<file path="src/rtl/sha_pad.sv">
// SHA-256 message padder: packs a byte stream into 512-bit blocks with the 0x80
// marker, zero fill and the big-endian bit-length field, one buffer byte per cycle.
module sha_pad #(
    parameter int LEN_W = 64
) (
    input  logic         clk,
    input  logic         rst,
    input  logic         in_valid,
    input  logic [7:0]   in_data,
    input  logic         in_last,
    output logic         in_ready,
    output logic         out_valid,
    output logic [511:0] out_block,
    output logic         out_first,
    output logic         out_last,
    input  logic         out_ready
);

    localparam logic [2:0] S_FILL = 3'd0;
    localparam logic [2:0] S_MARK = 3'd1;
    localparam logic [2:0] S_ZERO = 3'd2;
    localparam logic [2:0] S_LEN  = 3'd3;
    localparam logic [2:0] S_OUT  = 3'd4;

    logic [2:0]       state_reg, state_next;
    logic [2:0]       resume_reg, resume_next;
    logic [5:0]       idx_reg, idx_next;
    logic             ovf_reg, ovf_next;
    logic             first_reg, first_next;
    logic             last_reg, last_next;
    logic [LEN_W-1:0] cnt_reg, cnt_next;
    logic             wr_en;
    logic [7:0]       wr_byte;
    logic [LEN_W-1:0] bit_len;
    logic [63:0]      len_field;
    logic [7:0]       buf_reg [64];

    assign bit_len   = cnt_reg << 3;
    assign len_field = 64'(bit_len);

    assign in_ready  = (state_reg == S_FILL);
    assign out_valid = (state_reg == S_OUT);
    assign out_first = first_reg;
    assign out_last  = last_reg;

    always_comb begin
        state_next  = state_reg;
        resume_next = resume_reg;
        ovf_next    = ovf_reg;
        first_next  = first_reg;
        last_next   = last_reg;
        cnt_next    = cnt_reg;
        wr_en       = 1'b0;
        wr_byte     = 8'h00;
        case (state_reg)
            S_FILL: begin
                if (in_valid) begin
                    wr_en    = 1'b1;
                    wr_byte  = in_data;
                    cnt_next = cnt_reg + 1'b1;
                    if (idx_reg == 6'd63) begin
                        state_next  = S_OUT;
                        last_next   = 1'b0;
                        resume_next = in_last ? S_MARK : S_FILL;
                    end else if (in_last) begin
                        state_next = S_MARK;
                    end
                end
            end
            S_MARK: begin
                wr_en   = 1'b1;
                wr_byte = 8'h80;
                if (idx_reg < 6'd55) begin
                    state_next = S_ZERO;
                end else if (idx_reg == 6'd55) begin
                    state_next = S_LEN;
                end else if (idx_reg == 6'd63) begin
                    // Marker filled the block exactly: the zero run starts in the next block.
                    state_next  = S_OUT;
                    last_next   = 1'b0;
                    resume_next = S_ZERO;
                end else begin
                    state_next = S_ZERO;
                    ovf_next   = 1'b1;
                end
            end
            S_ZERO: begin
                wr_en = 1'b1;
                if (ovf_reg && idx_reg == 6'd63) begin
                    state_next  = S_OUT;
                    last_next   = 1'b0;
                    resume_next = S_ZERO;
                    ovf_next    = 1'b0;
                end else if (!ovf_reg && idx_reg == 6'd55) begin
                    state_next = S_LEN;
                end
            end
            S_LEN: begin
                wr_en   = 1'b1;
                wr_byte = len_field[{~idx_reg[2:0], 3'b000} +: 8];
                if (idx_reg == 6'd63) begin
                    state_next = S_OUT;
                    last_next  = 1'b1;
                end
            end
            S_OUT: begin
                if (out_ready) begin
                    if (last_reg) begin
                        state_next = S_FILL;
                        cnt_next   = '0;
                        first_next = 1'b1;
                        last_next  = 1'b0;
                    end else begin
                        state_next = resume_reg;
                        first_next = 1'b0;
                    end
                end
            end
            default: state_next = S_FILL;
        endcase
        idx_next = wr_en ? idx_reg + 6'd1 : idx_reg;
    end

    always_ff @(posedge clk) begin
        if (rst) begin
            state_reg  <= S_FILL;
            resume_reg <= S_FILL;
            idx_reg    <= '0;
            ovf_reg    <= 1'b0;
            first_reg  <= 1'b1;
            last_reg   <= 1'b0;
            cnt_reg    <= '0;
        end else begin
            state_reg  <= state_next;
            resume_reg <= resume_next;
            idx_reg    <= idx_next;
            ovf_reg    <= ovf_next;
            first_reg  <= first_next;
            last_reg   <= last_next;
            cnt_reg    <= cnt_next;
        end
    end

    // Byte lanes of the block buffer; index 0 sits in the most significant byte.
    genvar gi;
    generate
        for (gi = 0; gi < 64; gi++) begin : g_byte
            always_ff @(posedge clk) begin
                if (rst) begin
                    buf_reg[gi] <= 8'h00;
                end else if (wr_en && idx_reg == 6'(gi)) begin
                    buf_reg[gi] <= wr_byte;
                end
            end
            assign out_block[(63-gi)*8 +: 8] = buf_reg[gi];
        end
    endgenerate

endmodule

</file>
<file path="config.mk">
export PLATFORM = ihp-sg13g2
export DESIGN_NAME = sha_pad
export DESIGN_NICKNAME = d
export VERILOG_FILES = /design/src/rtl/sha_pad.sv
export SDC_FILE = /design/constraint.sdc
export NUM_CORES = 1
export LEC_CHECK = 0
export CELL_PAD_IN_SITES_DETAIL_PLACEMENT = 1
export CELL_PAD_IN_SITES_GLOBAL_PLACEMENT = 1
export CORE_ASPECT_RATIO = 0.8
export CORE_MARGIN = 24
export CORE_UTILIZATION = 40
export CTS_CLUSTER_DIAMETER = 150
export DETAILED_ROUTE_END_ITERATION = 10
export DONT_BUFFER_PORTS = 1
export PLACE_DENSITY_LB_ADDON = 0.1
export SLEW_MARGIN = 20
export SYNTH_ARGS = -nofsm -noshare
export SYNTH_HDL_FRONTEND = slang
export SYNTH_SLANG_ARGS = --single-unit
</file>
<file path="constraint.sdc">
create_clock -name clk -period 2 [get_ports clk]
set_clock_uncertainty 0.15 [all_clocks]
set_input_delay 0.1 -clock clk [delete_from_list [all_inputs] [get_ports clk]]
set_output_delay 0.1 -clock clk [all_outputs]
set_load 0.03 [all_outputs]
</file>
==> reports/results.txt, run 1 <==
DR pass1 iterations = 5
Dominant cell type by area after synthesis = dfrbpq_1
Worst r2r dst = buf_reg[1][98]
Post-Syn Area = 48520 sq um
GRT Metal4 Usage = 0.2775%
Setup TNS Final = 0 ns
CP Class = reg2reg
Die ar. = 157200 sq um
Final Core Density = 48.45%
Yosys top cell area share = 59.27%
Post-layout min period = 1.916 ns
Synthesized flop and latch total = 587
Ports = 529
Max-slew violations = 0
Core area = 119200 sq um
Total GRT Usage = 10.79%
Peak supply drop = 0.01138 V
Worst reg2reg path depth = 8
Syn Inst Count = 2550
# placed instances = 3185
ANT cells = 0
Area growth syn-to-layout = 19.01%
Max-fanout violation count = 1
CTS buffer count = 91
DR vias = 20720
Worst Path Arrival = 1.98 ns
GR Overflow Total = 0
Worst r2r src = idx_reg[4]
H-tree levels = 4
Clock insertion delay at the later pin of the skew report = 0.34 ns
Area contributors post-synth = dfrbpq_1, nand3_1, o21ai_1, mux2_1, buf_4
Reg2reg setup slack = 0.08 ns
Worst-case clock buffer depth = 3
Top cells by count, synth = dfrbpq_1, nand3_1, o21ai_1, buf_2, buf_1
Layer with the highest usage = Metal2
Clk slew on worst S/H paths = 0.03 ns
Placer Congestion = 0.5585
Status = finished, violations left
Post-synth top flop = dfrbpq_1
Yosys Warn Count = 1
Largest register FFs = 512
Min-Delay Path Depth = 4
Post-route ant nets = 0
Nets@finish = 3345
Final hold slack = 0.05142 ns
Vert. Die Dim = 359.5 microns
Largest net degree at the start of global routing = 47
CP Capture Type = flop
Worst-margin pin slew = 0.4694 ns
First-pass GRT wire length = 189300 microns
Share of cells above drive strength 1 = 7.881%
Vias per cell = 6.209
Starting density of the core = 40.71%
MaxCap Viol Count = 0
CTS Sinks = 587
Top-count cell post-synth = dfrbpq_1
PwrDens = 515.4 nW/um^2
Layout filler cell count = 7729
Port buffer count = 0
Vias in the first global route = 21170
DRT Wirelength = 136200 microns
LEAKAGE = 3.871 uW
Tap cells = 0
Drt drc = 0
CP required = 2.06 ns
Crit Path Max Fanout = 8
Max Clk Rate = 0.5220 GHz
Initial antenna violation count = 0
WL per Instance = 40.81 microns
Hold path endpoint = buf_reg[1][244]
Failing checks = max-fanout violations
Crit path launch type = flop
Rel. slew slack = 81.28%
CP Launch Point = idx_reg[4]
DP HPWL = 108100 microns
Cell Rows = 81
Post-synthesis area per instance = 19.03 sq um
Hold_sp = rst
Metal3 usage = 18.12%
Chip width = 437.4 microns
Clock root cell = buf_16
Tcrit/Tclk final = 95.79%
Hold Path Class = in2reg
Finish-stage setup viols = 0
Starting DRT DRC Count = 1059
Finished Layout Cells = 3337
Register Area = 28760 sq um
Metal2 Use GR = 25.50%
Post-synthesis cell type count = 35
Hold Fails Final Rpt = 0
Multi-input combinational cell area = 15810 sq um
CTS tree = built
Sequential-to-total area share from yosys stat = 59.27%
## how the worst max path moves through the flow
stage / endpoint / cells past startpoint
2_1_floorplan: cnt_reg[55] / 8
3_3_place_gp: buf_reg[1][250] / 8
3_5_place_dp: buf_reg[1][250] / 8
4_1_cts: buf_reg[1][104] / 8
5_1_grt: cnt_reg[38] / 9
6_report: buf_reg[1][98] / 8
## area by class of cell
type | count | area share [%]
Inverter | 22 | 0.2074
Sequential cell | 587 | 49.81
Clock buffer | 98 | 7.699
Tie cell | 587 | 7.378
Timing Repair Buffer | 472 | 7.526
Multi-Input combinational cell | 1571 | 27.38
## layout by cell type, fill, tap and decap left out, drive strengths merged
| master | netlist | layout |
|---|---|---|
| nand4 | 28 | 28 |
| o21ai | 467 | 467 |
| and3 | 14 | 14 |
| a221oi | 5 | 5 |
| tiehi | 1 | 587 |
| or2 | 5 | 5 |
| nand2b | 28 | 28 |
| and4 | 6 | 6 |
| dlygate4sd3 | 0 | 18 |
| a21oi | 83 | 83 |
| nor2 | 55 | 55 |
| mux4 | 13 | 13 |
| xnor2 | 13 | 13 |
| nor4 | 20 | 20 |
| nand3 | 474 | 474 |
| dfrbpq | 587 | 587 |
| mux2 | 88 | 88 |
| nand2 | 89 | 89 |
| inv | 22 | 22 |
| or3 | 22 | 22 |
| nor2b | 73 | 73 |
| a22oi | 7 | 7 |
| xor2 | 11 | 11 |
| buf | 369 | 552 |
| and2 | 37 | 37 |
| nand3b | 6 | 6 |
| a21o | 7 | 7 |
| or4 | 5 | 5 |
| nor3 | 15 | 15 |
## per-stage QoR
| stage | setup WS (ns) | instance area [sq um] | total power, uW |
|---|---|---|---|
| 2_1_floorplan | 0.4533 | 52770 | 18040 |
| 3_3_place_gp | -0.05411 | 52670 | 18960 |
| 3_5_place_dp | -0.08087 | 52670 | 19000 |
| 4_1_cts | 0.06343 | 57460 | 29800 |
| 5_1_grt | -0.00008638 | 57740 | 30520 |
| 6_report | 0.08424 | 57740 | 29760 |
## cell families after synthesis
family                    count (synthesis)  synth area share (%)
buffers and inverters                   391                 8.145
other                                     1               0.01496
DFF                                     587                 59.27
xor gates and xnor gates                 24                0.7180
AOI/OAI and AO/OA                       569                 10.77
muxes                                   101                 4.323
and+or+nand+nor                         877                 16.75
## power breakdown
| part | total, uW | switching, uW | internal (uW) |
|---|---|---|---|
| logic | 2720 | 1840 | 883 |
| registers | 16200 | 157 | 16100 |
| clock network | 10800 | 3690 | 7110 |
## critical path, cell delays in order (launching register included)
cell and delay [ns]:
dfrbpq_1 0.22, buf_1 0.15, nor3_1 0.19, dlygate4sd3_1 0.44, buf_2 0.13, nand3_1 0.23
buf_4 0.17, nand3_1 0.06, o21ai_1 0.06
## metal layers
layer | up-vias | wire length [microns]
Metal1 | 10340 | -
Metal2 | 10040 | 70490
Metal3 | 347 | 62900
Metal4 | 0 | 2800
Metal5 | - | 0
## repair_timing
item,4_1_cts,5_1_grt
hold buffers,18,0
setup buffers,4,19
setup endpoints to repair,37,61
pin swaps,2,7
resized for setup,1,6
endpoints found under the hold margin,71,0
(Power assumes the default switching activity.)
==> run 2: changes to the inputs <==
CELL_PAD_IN_SITES_DETAIL_PLACEMENT = 0   (was 1)
==> run 2 against run 1 <==
The run still ends with max-fanout violations unresolved. Combinational power fell by 2%. Maximum frequency rose by 1.1%. First-iteration DRC count rose by 2.5%. Count of clock-buffer cells in the layout did not move. Cell area fell by 0.13%. Sequential cell count did not move. Die area did not move. Cell count barely moved. Via count fell by 1.5%. Worst setup slack improved by 0.021 ns.
==> reports/results.txt, run 2 (synthesis gave the netlist of run 1 again) <==
Failing checks = max-fanout violations
Largest net degree at the start of global routing = 44 (-6.4%)
CTS buffer count = 91 (unchanged)
Layout filler cell count = 6775 (-12%)
Multi-input combinational cell area = 15810 sq um (about the same)
Crit Path Max Fanout = 8 (unchanged)
WL per Instance = 38.82 microns (-4.9%)
Worst Path Arrival = 1.96 ns (-0.02 ns)
Total GRT Usage = 10.25% (-0.55 points)
Status = finished, violations left
First-pass GRT wire length = 178100 microns (-5.9%)
Hold Path Class = in2reg
Share of cells above drive strength 1 = 7.804% (-0.078 points)
Metal2 wire length = 64730 microns (-8.2%)
CP Capture Type = flop
Post-layout min period = 1.895 ns (-0.02086 ns)
Worst-margin pin slew = 0.4464 ns (-0.02298 ns)
Port buffer count = 0 (unchanged)
CP required = 2.07 ns (about the same)
DP HPWL = 102700 microns (-5.0%)
CP Class = reg2reg
Tap cells = 0 (unchanged)
Area growth syn-to-layout = 18.86%
Max-slew violations = 0 (unchanged)
Vias in the first global route = 20140 (-4.8%)
Max Clk Rate = 0.5277 GHz (+1.1%)
Post-route ant nets = 0 (unchanged)
Hold Fails Final Rpt = 0 (unchanged)
# placed instances = 3185 (unchanged)
Clock root cell = buf_16
Vert. Die Dim = 359.5 microns (unchanged)
Most frequent cells in the layout = dfrbpq_1, tiehi, nand3_1, o21ai_1, buf_1
Initial antenna violation count = 1 (+1)
Wire length on Metal3 = 61530 microns (-2.2%)
Clk slew on worst S/H paths = 0.03 ns (about the same)
Starting DRT DRC Count = 1086 (+2.5%)
Clock insertion delay at the later pin of the skew report = 0.34 ns (about the same)
LEAKAGE = 4.160 uW (+7.5%)
Worst-case clock buffer depth = 3 (unchanged)
Placed inst area = 52670 sq um (unchanged)
Largest register FFs = 512 (unchanged)
GR Overflow Total = 0 (unchanged)
CTS tree = built
Chip width = 437.4 microns (unchanged)
Ports = 529 (unchanged)
Crit path launch type = flop
Metal4 WL = 3334 microns (+19%)
DRT Wirelength = 129600 microns (-4.8%)
Core area = 119200 sq um (unchanged)
Post-route cell area = 57670 sq um (-0.13%)
Placer Congestion = 0.5585 (unchanged)
Drt drc = 0 (unchanged)
H-tree levels = 4 (unchanged)
Setup TNS Final = 0 ns (unchanged)
CTS Sinks = 587 (unchanged)
Tcrit/Tclk final = 94.74% (-1.0 points)
RSZ-0062 raised after global routing = no
DR pass1 iterations = 5 (unchanged)
Finished Layout Cells = 3338 (+0.030%)
Rel. slew slack = 82.20% (+0.92 points)
Starting density of the core = 40.71% (unchanged)
Max-fanout violation count = 1 (unchanged)
MaxCap Viol Count = 0 (unchanged)
Cell Rows = 81 (unchanged)
Die ar. = 157200 sq um (unchanged)
Vias per cell = 6.117 (-1.5%)
PwrDens = 514.0 nW/um^2 (-0.27%)
Nets@finish = 3327 (-0.54%)
Peak supply drop = 0.01078 V (-5.2%)
Register Area = 28760 sq um (about the same)
Finish-stage setup viols = 0 (unchanged)
DR vias = 20420 (-1.5%)
==> run 2: cell count changes in the layout (fill, tap and decap cells not counted), moves of 2 or more <==
cell,change
dlygate4sd3_1,-2
buf_1,-14
buf_4,-3
antennanp,+19
==> run 2: path summary, 6_finish.rpt <==
| check | start | end | slack [ns] | cells after the start |
|---|---|---|---|---|
| setup / recovery | idx_reg[0] | buf_reg[0][98] | 0.11 | 9 |
| hold / removal | rst | resume_reg[0] | 0.06 | 2 |
| setup reg to reg | idx_reg[0] | buf_reg[0][98] | 0.11 | 9 |
| hold reg to reg | resume_reg[1] | resume_reg[1] | 0.16 | 2 |
==> run 2: layer usage <==
metal | part of all wire [%] | up-vias | GRT usage [%]
Metal1 | - | 10300 | -
Metal2 | 50 | 9692 | 23.48
Metal3 | 47 | 424 | 17.81
Metal4 | 2.6 | 2 | 0.2295
Metal5 | 0.0023 | - | 0
==> run 2: power breakdown <==
part / switching (uW) / internal, uW / total [uW]
combinational: 1790 / 872 / 2660
clock: 3630 / 7110 / 10700
sequential: 154 / 16100 / 16200
total: 5570 / 24100 / 29600
==> run 2: worst max-delay path, cell delays in order (launching register included) <==
cell and delay (ns):
dfrbpq_1 0.20, buf_8 0.11, buf_2 0.15, mux2_1 0.23, mux4_1 0.24, a22oi_1 0.13, buf_2 0.14, buf_4 0.15
buf_2 0.18, o21ai_1 0.09
==> run 2: layout make-up <==
| cell class | count | area share, % |
|---|---|---|
| inverter | 22 | 0.2077 |
| sequential | 587 | 49.87 |
| clock buffer | 98 | 7.709 |
| multi-input combinational | 1571 | 27.41 |
| timing repair buffer | 454 | 7.243 |
| tie | 587 | 7.388 |
| antenna | 19 | 0.1793 |
==> run 2: through the flow <==
stage,hold slack [ns],util [%],setup slack [ns],total power (uW)
after global routing,0.02986,48.30,0.003100,30470
after CTS,0.01400,48.15,0.05151,29770
after detailed placement,0.1400,44.19,-0.1010,18970
final,0.05906,48.38,0.1051,29640
after global placement,0.1396,44.19,-0.05411,18960
after floorplan,0.1185,-,0.4533,18040
==> run 2: timing repair <==
| action | 4_1_cts | 5_1_grt |
|---|---|---|
| setup buffers | 2 | 5 |
| endpoints found under the hold margin | 89 | 0 |
| gates resized for setup | 0 | 10 |
| hold buffers | 16 | 0 |
| endpoints found under the setup margin | 36 | 134 |
| pin swaps | 1 | 4 |
==> run 3: changes to the inputs <==
CORE_ASPECT_RATIO = 1.25   (was 0.8)
==> run 3 against run 2 <==
Combinational power rose by 5%. The flow still finishes with violations (max-fanout violations). Die area stayed put. Register-to-register slack improved by 0.04 ns. Non-clock buffer count grew 3. Wire length is 0.53% higher. Via count fell by 0.42%. Sequential cell count did not move. Clock power about the same. Count of clock-buffer cells in the layout did not move.
==> reports/results.txt, run 3 (synthesis gave the netlist of run 1 again) <==
Clock root cell = buf_16
CTS Sinks = 587 (unchanged)
CP Capture Type = flop
Share of cells above drive strength 1 = 7.947% (+0.14 points)
Clock insertion delay at the later pin of the skew report = 0.35 ns (about the same)
CTS buffer count = 91 (unchanged)
Most common cell after layout, fill and taps aside = tiehi
Ports = 529 (unchanged)
Max-fanout violation count = 1 (unchanged)
Crit path launch type = flop
WL per Instance = 39.22 microns (+1.0%)
Largest register FFs = 512 (unchanged)
Cell Rows = 102 (+26%)
DP HPWL = 104100 microns (+1.4%)
Power share of the combinational group = 9.4% (+0.4 points)
Internal = 24190 uW (+0.53%)
Part of the power in registers = 54.5% (-0.3 points)
Crit Path Max Fanout = 6 (-2)
# placed instances = 3187 (+0.063%)
Hold Path Class = in2reg
GR Overflow Total = 0 (unchanged)
Core area = 119900 sq um (+0.62%)
Rel. slew slack = 79.15% (-3.0 points)
Post-route ant nets = 0 (unchanged)
Nets@finish = 3330 (+0.090%)
Die ar. = 157200 sq um (unchanged)
Area growth syn-to-layout = 18.92% (about the same)
CP Class = reg2reg
Initial antenna violation count = 0 (-1)
Starting DRT DRC Count = 1172 (+7.9%)
Total GRT Usage = 10.42% (+0.18 points)
Max Clk Rate = 0.5393 GHz (+2.2%)
DR vias = 20330 (-0.42%)
Worst-case clock buffer depth = 3 (unchanged)
Largest net degree at the start of global routing = 79 (+80%)
MaxCap Viol Count = 0 (unchanged)
H-tree levels = 4 (unchanged)
Worst-margin pin slew = 0.5228 ns (+0.07643 ns)
Clock power frac = 36.1% (about the same)
Placed inst area = 52790 sq um (+0.23%)
Port buffer count = 0 (unchanged)
Sw frac = 18.87% (+0.066 points)
Setup TNS Final = 0 ns (unchanged)
Tap cells = 0 (unchanged)
ANT cells = 0 (-19)
Max-slew violations = 0 (unchanged)
Tcrit/Tclk final = 92.72% (-2.0 points)
Most frequent cells in the layout = tiehi, dfrbpq_1, nand3_1, o21ai_1, buf_1
Psw = 5628 uW (+0.97%)
Vias per cell = 6.120 (about the same)
Finished Layout Cells = 3322 (-0.48%)
LEAKAGE = 4.226 uW (+1.6%)
Vias in the first global route = 20090 (-0.25%)
RSZ-0062 raised after global routing = no
PwrDens = 516.9 nW/um^2 (+0.56%)
First-pass GRT wire length = 179800 microns (+0.94%)
Post-route cell area = 57700 sq um (about the same)
Failing checks = max-fanout violations
DRT Wirelength = 130300 microns (+0.53%)
Chip width = 359.5 microns (-18%)
CTS tree = built
Post-layout min period = 1.854 ns (-0.04059 ns)
DR pass1 iterations = 4 (-1)
Placer Congestion = 0.5878 (+5.2%)
Peak supply drop = 0.007114 V (-34%)
Status = finished, violations left
CP required = 2.08 ns (about the same)
Finish-stage setup viols = 0 (unchanged)
Drt drc = 0 (unchanged)
Hold Fails Final Rpt = 0 (unchanged)
Vert. Die Dim = 437.4 microns (+22%)
Clk slew on worst S/H paths = 0.03 ns (about the same)
Worst Path Arrival = 1.94 ns (-0.02 ns)
Starting density of the core = 40.46% (-0.25 points)
Layout filler cell count = 6747 (-0.41%)
run 3: changes by cell type in the layout (fill, tap and decap cells not counted), sizes merged:
| cell | delta |
|---|---|
| antennanp | -19 |
| buf | +5 |
| dlygate4sd3 | -2 |
run 3: final timing paths:
| path | from | to | slack (ns) | cells past startpoint |
|---|---|---|---|---|
| setup / recovery | idx_reg[2] | resume_reg[0] | 0.15 | 7 |
| hold / removal | rst | buf_reg[0][87] | 0.06 | 4 |
| setup reg to reg | idx_reg[2] | resume_reg[0] | 0.15 | 7 |
| hold reg to reg | resume_reg[1] | resume_reg[1] | 0.16 | 2 |
run 3: per-layer routing:
metal   GRT usage (%)  vias up  routed length (microns)
Metal1              -    10300                        -
Metal2          23.83     9684                    64650
Metal3          18.25      333                    63440
Metal4        0.08284       10                     2051
Metal5              0        -                      143
run 3: what timing repair did:
item,in CTS,in global routing
endpoints found under the setup margin,0,158
endpoints found under the hold margin,113,3
gates resized for setup,0,12
setup buffers,0,8
hold buffers,11,3
run 3: final cells by class:
type | count | area, sq um | area share [%]
Clock buffer | 98 | 4445 | 7.704
Inverter | 22 | 119.8 | 0.2075
Multi-Input combinational cell | 1571 | 15820 | 27.42
Sequential cell | 587 | 28760 | 49.85
Tie cell | 587 | 4260 | 7.384
Timing Repair Buffer | 457 | 4293 | 7.440
run 3: power groups by stage:
stage                     Sequential, uW  Combinational (uW)  Clock, uW
after detailed placement           16400                2720          0
final                              16300                2800      10800
after CTS                          16300                2770      10900
after global placement             16400                2710          0
after global routing               16300                3040      11300
after floorplan                    16300                1730          0
run 3: critical path: stages (launching register included):
cell           delay, ns
dfrbpq_1            0.22
buf_1               0.15
nand3_1             0.17
nor3_2              0.23
nand3_1             0.22
mux2_1              0.17
dlygate4sd3_1       0.39
nor2_1              0.05
run 3: stage by stage:
stage	hold slack, ns	utilization (%)	power, uW	setup WS [ns]
after floorplan	0.1185	-	18040	0.4533
after global placement	0.1375	44.02	19100	0.09484
after detailed placement	0.1392	44.02	19120	0.06690
after CTS	0.002554	47.88	29890	0.04792
after global routing	0.05359	48.11	30610	0.0005049
final	0.05870	48.11	29820	0.1457
